**config.mk**
```make
export PLATFORM = asap7
export DESIGN_NAME = keyboard_matrix_cache
export DESIGN_NICKNAME = d
export VERILOG_FILES = /design/src/rtl/keyboard_matrix_cache.sv
export SDC_FILE = /design/constraint.sdc
export NUM_CORES = 1
export LEC_CHECK = 0
export CORE_MARGIN = 0.75
export CORE_UTILIZATION = 35
export CORNER = TC
export DETAILED_ROUTE_END_ITERATION = 8
export DONT_BUFFER_PORTS = 1
export PLACE_DENSITY_LB_ADDON = 0.3
export SYNTH_ARGS = -nofsm -noshare
export SYNTH_HDL_FRONTEND = slang
export SYNTH_SLANG_ARGS = --single-unit
```
**constraint.sdc**
```tcl
# times in ps, capacitances in fF
create_clock -name clk -period 420 [get_ports clk]
set_clock_uncertainty 20 [all_clocks]
set_input_delay 0 -clock clk [delete_from_list [all_inputs] [get_ports clk]]
set_output_delay 0 -clock clk [all_outputs]
set_load 2 [all_outputs]
```
**src/rtl/keyboard_matrix_cache.sv**
```systemverilog
// Keyboard-matrix cache for the PET clone: the Pi fills a shadow matrix and commits it atomically,
// while the CPU's PIA1 row-select and port-B reads are served from the committed (active) copy.
module keyboard_matrix_cache #(
  parameter int          NUM_ROWS       = 10,
  parameter int          COL_WIDTH      = 8,
  parameter logic [15:0] BASE_ADDR      = 16'hE800,
  parameter logic [23:0] TIMEOUT_CYCLES = 24'd6000000
) (
  input  logic        clk,
  input  logic        reset,
  input  logic [15:0] pi_addr,
  input  logic [7:0]  pi_data,
  input  logic        pi_write_strobe,
  input  logic [1:0]  bus_addr,
  input  logic [7:0]  bus_data_in,
  input  logic        bus_rw_b,
  input  logic        pia1_enabled_in,
  input  logic        io_select,
  input  logic        cpu_write_strobe,
  output logic [7:0]  kbd_data_out,
  output logic        kbd_enable,
  output logic        key_pressed_any,
  output logic        stale
);

  localparam logic [15:0]          CTRL_OFFSET = 16'd15;
  localparam logic [COL_WIDTH-1:0] ROW_IDLE    = '1;
  localparam logic [23:0]          WD_MAX      = '1;
  localparam logic [23:0]          WD_LAST     = TIMEOUT_CYCLES - 24'd1;

  logic [COL_WIDTH-1:0] shadow [NUM_ROWS];
  logic [COL_WIDTH-1:0] active [NUM_ROWS];

  logic        strobe_q;
  logic        pi_wr;
  logic [15:0] pi_offset;
  logic        ctrl_wr;
  logic        commit_bit;
  logic        release_req;
  logic        load_active;

  logic [23:0] wd_cnt;
  logic [23:0] wd_inc;
  logic        wd_fire;

  logic        writing_port_a;
  logic        writing_port_a_q;
  logic [3:0]  sel_hold;
  logic [3:0]  row_sel;
  logic        reading_port_b;

  logic [7:0]  sel_word;
  logic        any_low;
  logic        unused_bits;

  // Pi strobe acts once per rising edge, however long it is held.
  assign pi_wr       = pi_write_strobe & ~strobe_q;
  assign pi_offset   = pi_addr - BASE_ADDR;
  assign ctrl_wr     = pi_wr && (pi_offset == CTRL_OFFSET);
  assign commit_bit  = ctrl_wr & pi_data[0];
  assign release_req = ctrl_wr & pi_data[1];
  assign load_active = commit_bit & ~release_req;

  assign wd_inc  = (wd_cnt == WD_MAX) ? wd_cnt : wd_cnt + 24'd1;
  assign wd_fire = (TIMEOUT_CYCLES != 24'd0) && (wd_inc == WD_LAST);

  assign writing_port_a = cpu_write_strobe & pia1_enabled_in & (bus_addr == 2'd0);
  assign reading_port_b = io_select & bus_rw_b & pia1_enabled_in & (bus_addr == 2'd2);

  assign unused_bits = &{1'b0, bus_data_in[7:4], pi_data};

  // NOTE: every sequential process uses non-blocking assignments so all registers
  // update together on the edge and no process observes another's half-updated state.
  always_ff @(posedge clk) begin
    if (reset) begin
      strobe_q <= 1'b0;
    end else begin
      strobe_q <= pi_write_strobe;
    end
  end

  // NOTE: the matrices are a handful of flops that must come up released, so they are
  // reset explicitly here; a large RAM-style array would normally be left unreset.
  always_ff @(posedge clk) begin
    if (reset) begin
      for (int r = 0; r < NUM_ROWS; r++) begin
        shadow[r] <= ROW_IDLE;
        active[r] <= ROW_IDLE;
      end
    end else begin
      for (int r = 0; r < NUM_ROWS; r++) begin
        if (pi_wr && (pi_offset == 16'(r))) begin
          shadow[r] <= pi_data[COL_WIDTH-1:0];
        end
        if (release_req) begin
          shadow[r] <= ROW_IDLE;
          active[r] <= ROW_IDLE;
        end else if (load_active) begin
          active[r] <= shadow[r];
        end else if (wd_fire) begin
          active[r] <= ROW_IDLE;
        end
      end
    end
  end

  // A commit (even alongside release-all) restarts the watchdog and beats a same-cycle timeout.
  always_ff @(posedge clk) begin
    if (reset) begin
      wd_cnt <= 24'd0;
      stale  <= 1'b1;
    end else if (commit_bit) begin
      wd_cnt <= 24'd0;
      stale  <= 1'b0;
    end else begin
      wd_cnt <= wd_inc;
      if (wd_fire) begin
        stale <= 1'b1;
      end
    end
  end

  // Row select is taken from the last data seen while the PORTA write was active.
  always_ff @(posedge clk) begin
    if (reset) begin
      writing_port_a_q <= 1'b0;
      sel_hold         <= 4'd0;
      row_sel          <= 4'd0;
    end else begin
      writing_port_a_q <= writing_port_a;
      if (writing_port_a) begin
        sel_hold <= bus_data_in[3:0];
      end
      if (writing_port_a_q && !writing_port_a) begin
        row_sel <= sel_hold;
      end
    end
  end

  // NOTE: combinational outputs get their default first so no path leaves them
  // unassigned, which would otherwise infer a latch.
  always_comb begin
    sel_word = 8'hFF;
    for (int r = 0; r < NUM_ROWS; r++) begin
      if (row_sel == 4'(r)) begin
        sel_word[COL_WIDTH-1:0] = active[r];
      end
    end
  end

  always_comb begin
    any_low = 1'b0;
    for (int r = 0; r < NUM_ROWS; r++) begin
      if (active[r] != ROW_IDLE) begin
        any_low = 1'b1;
      end
    end
  end

  // The port-B value freezes for the duration of a read so the CPU sees one coherent byte.
  always_ff @(posedge clk) begin
    if (reset) begin
      kbd_data_out    <= 8'hFF;
      key_pressed_any <= 1'b0;
    end else begin
      key_pressed_any <= any_low;
      if (!reading_port_b) begin
        kbd_data_out <= sel_word;
      end
    end
  end

  assign kbd_enable = reading_port_b & (kbd_data_out != 8'hFF);

endmodule

```
==> results.json, run 1 <==
{
  "drv.max_cap_violation_count": 0,
  "post-route-period-util": 0.9761,
  "end_kind": "flop",
  "cts_tree": "built",
  "critPathKind": "flop to flop",
  "finish_stage_setup_viols": 0,
  "grt_overflow": 0,
  "tightest_slew_ps": 179.9,
  "netlist_area_sq_um": 160.2,
  "crit_slowest_cell": "OR4x1_ASAP7_75t_R",
  "timing.fmax_mhz": 2439,
  "placeableCoreArea_sq_um": 456.1,
  "synth-async-reset-ratio": 0,
  "post_synth_most_frequent_cells": "INVx1_ASAP7_75t_R, DFFHQNx1_ASAP7_75t_R, OA21x2_ASAP7_75t_R",
  "firstDrtPassIters": 4,
  "slew-limit-headroom": 0.4378,
  "cp_max_fo": 39,
  "synth_cell_types": 33,
  "timing.hold.worst_path_depth": 4,
  "netlist_instances": 1311,
  "numCtsBuffers": 14,
  "clock_sink_count": 204,
  "p_per_area_mw_per_mm2": 6241,
  "drt_wl_total_um": 4049,
  "die-height_um": 22.89,
  "detail-route-antenna-nets": 0,
  "io_buffers": 0,
  "hpwl_um": 2647,
  "gpl.final_weighted_congestion": 0.5616,
  "finalMaxSlewViolations": 0,
  "drt-wirelength-per-cell_um": 2.604,
  "grt_setup_unrepaired": "false",
  "nNetsFinal": 1431,
  "floorplan.die_area_sq_um": 524.0,
  "regToRegEndpoint": "active[6][6]$_SDFFCE_PP1P_",
  "grt_pass1_wl_um": 6063,
  "yosysWarnings": 1,
  "worstHoldPathType": "input pin to flop",
  "critical_path.reg2reg.startpoint": "wd_cnt[9]$_SDFF_PP0_",
  "critical_path.cell_chain": "OR4x1 -> OR4x1 -> OR4x1 -> AOI22x1 -> BUFx6f -> AND4x1 -> AO21x2",
  "initial_core_util": 0.3512,
  "synthTopCellsByArea": "DFFHQNx1_ASAP7_75t_R, OA21x2_ASAP7_75t_R, OR4x1_ASAP7_75t_R",
  "final_hold_viol_count": 0,
  "cts_htree_levels": 1,
  "finalCriticalPeriod_ps": 410.0,
  "critPathRequiredTime_ps": 467,
  "io_pins": 52,
  "largest_area_contributor_in_the_synthesized_netlist": "DFFHQNx1_ASAP7_75t_R",
  "cts_max_path_buffers": 3,
  "floorplan.die.width_um": 22.89,
  "crit_path_start_kind": "flop",
  "vdd.ir_drop.worst_mv": 2.745,
  "setup-tns-final_ps": 0,
  "synth.ff_latch_count": 204,
  "insertedDiodeCount": 0,
  "maximum_number_of_pins_on_one_net_before_global_route_repair": 92,
  "run_status": "finished, final reports clean",
  "hold_path.startpoint": "bus_rw_b",
  "pnr_total_power_w": 0.001098,
  "synth_top_cell_area_share": 0.3714,
  "critical_path.max_stage_delay_ps": 65,
  "areaGrowthSynthToFinish_pct": 9.794,
  "cp_data_arrival_time_ps": 457,
  "viasPerCell": 8.080,
  "lkg_pwr_nw": 182.3,
  "post-route-drc-count": 0,
  "cp_common_cell": "OR4x1_ASAP7_75t_R",
  "syn-mean-instance-area_sq_um": 0.1222,
  "minimum_setup_slack_among_reg_to_reg_paths_ps": 10,
  "placementRows": 79,
  "yosys.cell_count.top_type": "INVx1_ASAP7_75t_R",
  "syn-num-nets": 1352,
  "ys_seq_area_frac": 0.3714,
  "globalRouteTotalUtil": 0.08937,
  "clk_transition_reported_paths_ps": 17,
  "root_buffer": "BUFx8_ASAP7_75t_R",
  "number_of_global_route_vias_before_repair": 10882,
  "ff2ff_path_depth": 7,
  "post_route_cells_drive_above_1_share": 0.3300,
  "hold-path-endpoint": "kbd_data_out[7]$_SDFFE_PP1N_",
  "routed-via-count": 12565,
  "clk-insertion-delay-late_ps": 84,
  "detailedRoute.firstIterationViolations": 341,
  "ys.flop_type": "DFFHQNx1_ASAP7_75t_R"
}
area by class of cell:
type / instances / area [sq um]
inverters: 209 / 9.142
clock inverters: 4 / 0.5978
well taps: 158 / 4.607
flip-flops and latches: 204 / 59.49
fillers: 2162 / 280.3
repair buffers: 161 / 13.14
multi-input cells: 800 / 84.10
clock buffers: 19 / 4.797
layout by cell type (no fill, tap or decap), types with 2 or more instances in the layout:
cell                  instances
AO31x2_ASAP7_75t_R            8
NOR3x1_ASAP7_75t_R            7
XNOR2x2_ASAP7_75t_R           8
INVx1_ASAP7_75t_R           209
OR4x1_ASAP7_75t_R           112
AOI21x1_ASAP7_75t_R          65
AO21x2_ASAP7_75t_R           80
BUFx3_ASAP7_75t_R            25
NAND2x1_ASAP7_75t_R          26
AND2x2_ASAP7_75t_R           23
OR5x1_ASAP7_75t_R            11
OR3x1_ASAP7_75t_R            38
DFFHQNx1_ASAP7_75t_R        204
AOI211x1_ASAP7_75t_R          4
AND4x1_ASAP7_75t_R           90
AO21x1_ASAP7_75t_R           40
INVx3_ASAP7_75t_R             3
BUFx16f_ASAP7_75t_R          12
BUFx6f_ASAP7_75t_R           11
AO221x1_ASAP7_75t_R          18
OR2x2_ASAP7_75t_R             9
AND5x1_ASAP7_75t_R            8
OA21x2_ASAP7_75t_R          127
BUFx10_ASAP7_75t_R            2
BUFx2_ASAP7_75t_R           126
AOI22x1_ASAP7_75t_R           8
OA211x2_ASAP7_75t_R          11
OAI21x1_ASAP7_75t_R           7
NOR2x1_ASAP7_75t_R           20
XOR2x2_ASAP7_75t_R            6
AND3x1_ASAP7_75t_R           67
BUFx8_ASAP7_75t_R             4
worst max-delay path, delay by kind of cell, from the launching register on:
kind	cells	cell delay (ps)
AO/OA/AOI/OAI	2	45
buffers and inverters	1	31
flip-flops	1	63
AND/OR/NAND/NOR	4	210
routing by layer:
metal | GRT usage | share of wire | wire [um] | vias up
M1 | - | - | - | 4812
M2 | 0.2361 | 0.45 | 1818 | 7002
M3 | 0.1679 | 0.45 | 1830 | 702
M4 | 0.01833 | 0.082 | 332 | 49
M5 | 0.01390 | 0.017 | 68 | 0
M6 | 0 | 0 | 0 | 0
M7 | 0 | 0 | 0 | -
logic make-up (layout without fill, tap and decap cells):
family	count (synthesis)	in the layout	synth area share
and+or+nand+nor	414	414	0.2525
xor gates and xnor gates	14	14	0.01402
buffers and inverters	307	393	0.1038
DFF	204	204	0.3714
AOI/OAI and AO/OA	372	372	0.2583
stage by stage:
step | worst slack, ps | util | hold slack [ps] | instance area [sq um] | std cells
after detailed placement | 1.569 | 0.3536 | -15.80 | 161.3 | 1408
final | 10.04 | 0.3856 | 4.021 | 175.9 | 1555
after floorplan | 26.98 | - | -12.97 | 160.2 | 1311
after CTS | 1.806 | 0.3855 | 0.6441 | 175.8 | 1555
after global placement | 4.256 | 0.3536 | -16.68 | 161.3 | 1408
after global routing | 0.03175 | 0.3856 | 1.690 | 175.9 | 1555
where the power goes:
group          switching (W)  internal [W]   total, W
registers         0.00000128      0.000577   0.000579
clock network       0.000218      0.000244   0.000462
logic              0.0000346     0.0000223  0.0000570
total               0.000254      0.000843    0.00110
repair_timing:
| action | 4_1_cts | 5_1_grt |
|---|---|---|
| endpoints found under the hold margin | 185 | 0 |
| endpoints found under the setup margin | 0 | 81 |
| hold buffers | 124 | 0 |
| setup buffers | 0 | 0 |
registers in the layout, summed over array words and instances (netlist names):
name              flops
strobe_q              1
row_sel               4
shadow               80
stale                 1
wd_cnt               24
kbd_data_out          8
active               80
writing_port_a_q      1
sel_hold              4
key_pressed_any       1
how the worst max path moves through the flow:
stage | start | end | slack (ps) | cells after the start
2_1_floorplan | wd_cnt[0]$_SDFF_PP0_ | active[0][0]$_SDFFCE_PP1P_ | 27 | 8
3_3_place_gp | wd_cnt[3]$_SDFF_PP0_ | stale$_SDFFE_PP1P_ | 4 | 7
3_5_place_dp | wd_cnt[3]$_SDFF_PP0_ | stale$_SDFFE_PP1P_ | 2 | 7
4_1_cts | wd_cnt[3]$_SDFF_PP0_ | active[8][1]$_SDFFCE_PP1P_ | 2 | 7
5_1_grt | wd_cnt[9]$_SDFF_PP0_ | stale$_SDFFE_PP1P_ | 0.03 | 7
6_report | wd_cnt[9]$_SDFF_PP0_ | active[6][6]$_SDFFCE_PP1P_ | 10 | 7
(Power assumes the default switching activity.)
==> inputs of run 2 (changes only) <==
Settings changed: PLACE_DENSITY_LB_ADDON 0.3 to default, REMOVE_ABC_BUFFERS from default to 1.
==> run 2 against run 1 <==
Effect of this change: via count grew 0.45%; combinational power grew 5.3%; setup slack lost 0.89 ps; sequential share of layout area grew 0.14 points; die area is the same; register-to-register slack is essentially flat; total power shrank 4.4%; clock-buffer cell count shrank 1; fmax shrank 0.22%; non-clock buffer count grew 6.
==> results.json, run 2 (synthesis gave the netlist of run 1 again) <==
{
  "run_status": "finished, final reports clean",
  "critical_path.startpoint": "wd_cnt[9]$_SDFF_PP0_",
  "path_delay_family": "simple AND/OR/NAND/NOR gates",
  "multiInputGateArea_sq_um": 84.10,
  "slew-limit-headroom": 0.4465,
  "grtUsagem4": 0.01906,
  "end_kind": "flop",
  "clock_sink_count": 204,
  "place.detailed.instances": 1412,
  "critPathKind": "flop to flop",
  "post-route-drc-count": 0,
  "globalRoutem3Util": 0.1883,
  "pnr_total_power_w": 0.001049,
  "stdcell_count": 1558,
  "die-height_um": 22.89,
  "number_of_global_route_vias_before_repair": 11267,
  "grt_pass1_wl_um": 6214,
  "grt_setup_unrepaired": "false",
  "globalRouteTotalUtil": 0.09157,
  "share_clk_of_total_power": 0.392,
  "wp_buf_inv": 1,
  "cp_max_fo": 32,
  "gr-usage-m2": 0.2221,
  "timing.fmax_mhz": 2434,
  "floorplan.die_area_sq_um": 524.0,
  "busiest_layer": "M2",
  "firstDrtPassIters": 4,
  "post_route_cells_drive_above_1_share": 0.3314,
  "gpl.final_weighted_congestion": 0.5960,
  "drt-wirelength-per-cell_um": 2.649,
  "cts_htree_levels": 1,
  "layout.area.seq_sq_um": 59.49,
  "areaGrowthSynthToFinish_pct": 9.339,
  "floorplan.die.width_um": 22.89,
  "placeableCoreArea_sq_um": 456.1,
  "hold_path.startpoint": "bus_addr[0]",
  "tightest_slew_ps": 177.1,
  "detailedRoute.firstIterationViolations": 249,
  "post-route-period-util": 0.9782,
  "layout_common_cells": "INVx1_ASAP7_75t_R, DFFHQNx1_ASAP7_75t_R, OA21x2_ASAP7_75t_R, BUFx2_ASAP7_75t_R, OR4x1_ASAP7_75t_R",
  "cp_data_arrival_time_ps": 456,
  "finalCriticalPeriod_ps": 410.9,
  "root_buffer": "BUFx8_ASAP7_75t_R",
  "io_pins": 52,
  "drt_wl_total_um": 4127,
  "io_buffers": 0,
  "crit_path_start_kind": "flop",
  "hpwl_um": 2561,
  "nNetsFinal": 1436,
  "critical_path.cell_chain": "OR4x1 -> OR4x2 -> OR4x1 -> AOI22x1 -> BUFx6f -> AND4x1 -> AO21x2",
  "share_comb_of_total_power": 0.057,
  "cts_tree": "built",
  "routed-via-count": 12621,
  "final_hold_viol_count": 0,
  "drv.max_cap_violation_count": 0,
  "clk-insertion-delay-late_ps": 80,
  "fillCellCount": 2158,
  "detail-route-antenna-nets": 0,
  "finalMaxSlewViolations": 0,
  "crit_slowest_cell": "OR4x2_ASAP7_75t_R",
  "minimum_setup_slack_among_reg_to_reg_paths_ps": 9,
  "vdd.ir_drop.worst_mv": 5.112,
  "critical_path.reg2reg.startpoint": "wd_cnt[9]$_SDFF_PP0_",
  "cts_max_path_buffers": 3,
  "lkg_pwr_nw": 181.2,
  "placementRows": 79,
  "insertedDiodeCount": 0,
  "critPathRequiredTime_ps": 465,
  "grt_overflow": 0,
  "internal_pwr_total_w": 0.0008074,
  "clk_transition_reported_paths_ps": 17,
  "seq_power_share": 0.551,
  "p_sw_w": 0.0002414,
  "layout_top_registers": "active: 80 flops, shadow: 80 flops, wd_cnt: 24 flops",
  "p_per_area_mw_per_mm2": 5990,
  "worstHoldPathType": "input pin to flop",
  "maximum_number_of_pins_on_one_net_before_global_route_repair": 85,
  "viasPerCell": 8.101,
  "cp_common_cell": "OR4x1_ASAP7_75t_R",
  "sw_frac_of_total": 0.2301,
  "initial_core_util": 0.3512,
  "critical_path.max_stage_delay_ps": 65,
  "finish_stage_setup_viols": 0,
  "numCtsBuffers": 13,
  "layout_commonest_cell": "INVx1_ASAP7_75t_R"
}
==> run 2: cell count changes in the layout (fill, tap and decap cells not counted), sizes merged <==
cell / change
BUF: +5
CKINVDC: -1
INV: -1
==> run 2: per-stage QoR <==
stage | instance area (sq um) | setup slack [ps] | util | hold WS (ps) | setup TNS (ps)
after floorplan | 152.7 | -246.3 | - | -23.53 | -36479
after global placement | 161.4 | -0.3918 | 0.3539 | -12.28 | -0.3918
after detailed placement | 161.4 | -2.870 | 0.3539 | -12.21 | -2.870
after CTS | 175.1 | 6.500 | 0.3839 | 0.07430 | 0
after global routing | 175.1 | 0.6657 | 0.3840 | 2.919 | 0
final | 175.1 | 9.148 | 0.3840 | 3.785 | 0
==> run 2: final timing paths <==
check	end	cells after the start
max	active[8][5]$_SDFFCE_PP1P_	7
min	kbd_data_out[0]$_SDFFE_PP1N_	5
max reg2reg	active[8][5]$_SDFFCE_PP1P_	7
min reg2reg	shadow[1][3]$_SDFFCE_PN1P_	2
==> run 2: timing repair <==
action,in CTS,in global routing
setup endpoints to repair,1,22
endpoints found under the hold margin,185,0
cloned,0,0
hold buffers,126,0
pin swaps,0,0
setup buffers,0,0
==> run 2: cell type report <==
class                   instances  area share
clock buffers                  18     0.02414
clock inverters                 2   0.0008325
inverters                     209     0.05220
multi-input cells             800      0.4802
flip-flops and latches        204      0.3397
well taps                     158     0.02631
repair buffers                167     0.07667
==> run 2: power groups by stage <==
stage | clock network, W | logic [W] | registers (W)
after global placement | 0 | 0.0000380 | 0.000597
after CTS | 0.000413 | 0.0000592 | 0.000579
after floorplan | 0 | 0.0000268 | 0.000598
after global routing | 0.000428 | 0.0000622 | 0.000577
after detailed placement | 0 | 0.0000382 | 0.000597
final | 0.000411 | 0.0000600 | 0.000578
==> run 2: worst min-delay path: stages <==
cell	delay, ps
INVx1_ASAP7_75t_R	3
AND5x1_ASAP7_75t_R	32
AO221x1_ASAP7_75t_R	31
INVx1_ASAP7_75t_R	8
AO221x1_ASAP7_75t_R	23
==> run 2: per-layer routing <==
metal	share of wire	wire length (um)
M4	0.083	344
M3	0.49	2034
M6	0	0
M7	0	0
M5	0.023	96
M2	0.40	1652
==> inputs of run 3 (changes only) <==
Settings changed: MAX_ROUTING_LAYER from default to M5.
==> run 3 against run 2 <==
Effect of this change: first-iteration DRC count increased by 82%; total power up 3.1%; non-clock buffer count is 2 lower; largest cell class unchanged; sequential cell count did not move; sequential power barely moved; via count about the same; setup slack got worse by 3.7 ps.
==> results.json, run 3 (synthesis gave the netlist of run 1 again) <==
{
  "critical_path.cell_chain": "OR4x1 -> BUFx3 -> OR3x1 -> XNOR2x2 -> AND4x1 -> AND5x2 -> BUFx6f -> AO221x1",
  "critPathRequiredTime_ps": 466,
  "number_of_global_route_vias_before_repair": 10862,
  "die-height_um": 22.89,
  "clk_transition_reported_paths_ps": 16,
  "lkg_pwr_nw": 181.8,
  "finalHoldWorstSlack_ps": 4.283,
  "grt_overflow": 0,
  "crit_path_start_kind": "flop",
  "layout_commonest_cell": "INVx1_ASAP7_75t_R",
  "timing.fmax_mhz": 2412,
  "placed_area_sq_um": 161.4,
  "worstHoldPathType": "input pin to flop",
  "layout_common_cells": "INVx1_ASAP7_75t_R, DFFHQNx1_ASAP7_75t_R, OA21x2_ASAP7_75t_R, BUFx2_ASAP7_75t_R, OR4x1_ASAP7_75t_R",
  "drt-wirelength-per-cell_um": 2.631,
  "post-route-period-util": 0.9871,
  "finish.instance_area_sq_um": 175.5,
  "drt_wl_total_um": 4096,
  "seq_power_share": 0.535,
  "fillCellCount": 2135,
  "postCtsSetupRepairBufs": 0,
  "initial_core_util": 0.3512,
  "floorplan.die_area_sq_um": 524.0,
  "clk-insertion-delay-late_ps": 81,
  "critical_path.max_stage_delay_ps": 61,
  "gpl.final_weighted_congestion": 0.6485,
  "root_buffer": "BUFx8_ASAP7_75t_R",
  "finalMaxSlewViolations": 0,
  "crit_slowest_cell": "DFFHQNx1_ASAP7_75t_R",
  "vdd.ir_drop.worst_mv": 3.407,
  "final_hold_viol_count": 0,
  "cp_max_fo": 36,
  "p_per_area_mw_per_mm2": 6163,
  "finish_stage_setup_viols": 0,
  "layout_top_registers": "active: 80 flops, shadow: 80 flops, wd_cnt: 24 flops",
  "sw_frac_of_total": 0.2279,
  "maximum_number_of_pins_on_one_net_before_global_route_repair": 85,
  "share_comb_of_total_power": 0.056,
  "grt_setup_unrepaired": "false",
  "viasPerCell": 8.112,
  "placeableCoreArea_sq_um": 456.1,
  "cts_max_path_buffers": 3,
  "post_route_cells_drive_above_1_share": 0.3310,
  "placementRows": 79,
  "floorplan.die.width_um": 22.89,
  "nNetsFinal": 1434,
  "routed-via-count": 12631,
  "hpwl_um": 2560,
  "io_buffers": 0,
  "slew-limit-headroom": 0.3474,
  "areaGrowthSynthToFinish_pct": 9.594,
  "internal_pwr_total_w": 0.0008351,
  "firstDrtPassIters": 4,
  "cts_htree_levels": 1,
  "finalCriticalPeriod_ps": 414.6,
  "cts_tree": "built",
  "drv.max_cap_violation_count": 0,
  "end_kind": "flop",
  "numCtsBuffers": 13,
  "share_clk_of_total_power": 0.410,
  "cp_data_arrival_time_ps": 461,
  "p_sw_w": 0.0002466,
  "post-route-drc-count": 0,
  "io_pins": 52,
  "wp_buf_inv": 2,
  "detail-route-antenna-nets": 0,
  "insertedDiodeCount": 0,
  "grt_pass1_wl_um": 6141,
  "detailedRoute.firstIterationViolations": 454,
  "critPathKind": "flop to flop",
  "globalRouteTotalUtil": 0.1175,
  "clock_sink_count": 204,
  "run_status": "finished, final reports clean",
  "tightest_slew_ps": 208.8,
  "path_delay_family": "simple AND/OR/NAND/NOR gates"
}
run 3: cell count changes in the layout (fill, tap and decap cells not counted), sizes merged:
cell  previous run  this run
INV            211       210
run 3: routing by layer:
layer | vias to the layer above | wire, um | track usage
M1 | 4817 | - | -
M2 | 6983 | 1675 | 0.2282
M3 | 771 | 1991 | 0.1831
M4 | 60 | 357 | 0.01532
M5 | 0 | 71 | 0.01086
M6 | 0 | 0 | -
M7 | - | 0 | -
run 3: area by class of cell:
type	instances	area, sq um	share of cell area
flip-flops and latches	204	59.49	0.3389
multi-input cells	800	84.10	0.4791
repair buffers	165	13.30	0.07575
inverters	209	9.142	0.05208
clock inverters	1	0.1458	0.0008306
clock buffers	20	4.768	0.02716
well taps	158	4.607	0.02625
run 3: final timing paths:
| check | from | to | slack, ps | cells after the start |
|---|---|---|---|---|
| max | wd_cnt[5]$_SDFF_PP0_ | stale$_SDFFE_PP1P_ | 5 | 8 |
| min | pi_data[1] | shadow[2][1]$_SDFFCE_PN1P_ | 4 | 5 |
| max reg2reg | wd_cnt[5]$_SDFF_PP0_ | stale$_SDFFE_PP1P_ | 5 | 8 |
| min reg2reg | shadow[1][2]$_SDFFCE_PN1P_ | shadow[1][2]$_SDFFCE_PN1P_ | 52 | 2 |
run 3: tightest hold or removal path, cell delays in order:
cell                delay [ps]
BUFx2_ASAP7_75t_R           16
BUFx2_ASAP7_75t_R           18
BUFx2_ASAP7_75t_R           18
BUFx2_ASAP7_75t_R           33
OA21x2_ASAP7_75t_R          30
run 3: repair_timing:
action / in CTS / in global routing
hold endpoints to repair: 185 / 0
endpoints found under the setup margin: 0 / 27
hold buffers: 125 / 0
run 3: power by group through the flow:
| stage | Sequential, W | Clock, W | Combinational (W) |
|---|---|---|---|
| after floorplan | 0.000598 | 0 | 0.0000268 |
| after global placement | 0.000597 | 0 | 0.0000380 |
| after detailed placement | 0.000597 | 0 | 0.0000383 |
| after CTS | 0.000579 | 0.000447 | 0.0000592 |
| after global routing | 0.000577 | 0.000461 | 0.0000623 |
| final | 0.000578 | 0.000443 | 0.0000601 |
run 3: metrics by stage:
step | setup slack (ps) | power [W] | setup TNS, ps | utilization | std cells
6_report | 5.403 | 0.001082 | 0 | 0.3849 | 1557
5_1_grt | 0.4230 | 0.001100 | 0 | 0.3849 | 1557
4_1_cts | 8.093 | 0.001085 | 0 | 0.3848 | 1557
3_5_place_dp | 7.468 | 0.0006357 | 0 | 0.3538 | 1411
3_3_place_gp | 10.16 | 0.0006354 | 0 | 0.3538 | 1411
2_1_floorplan | -246.3 | 0.0006249 | -36479 | - | 1213
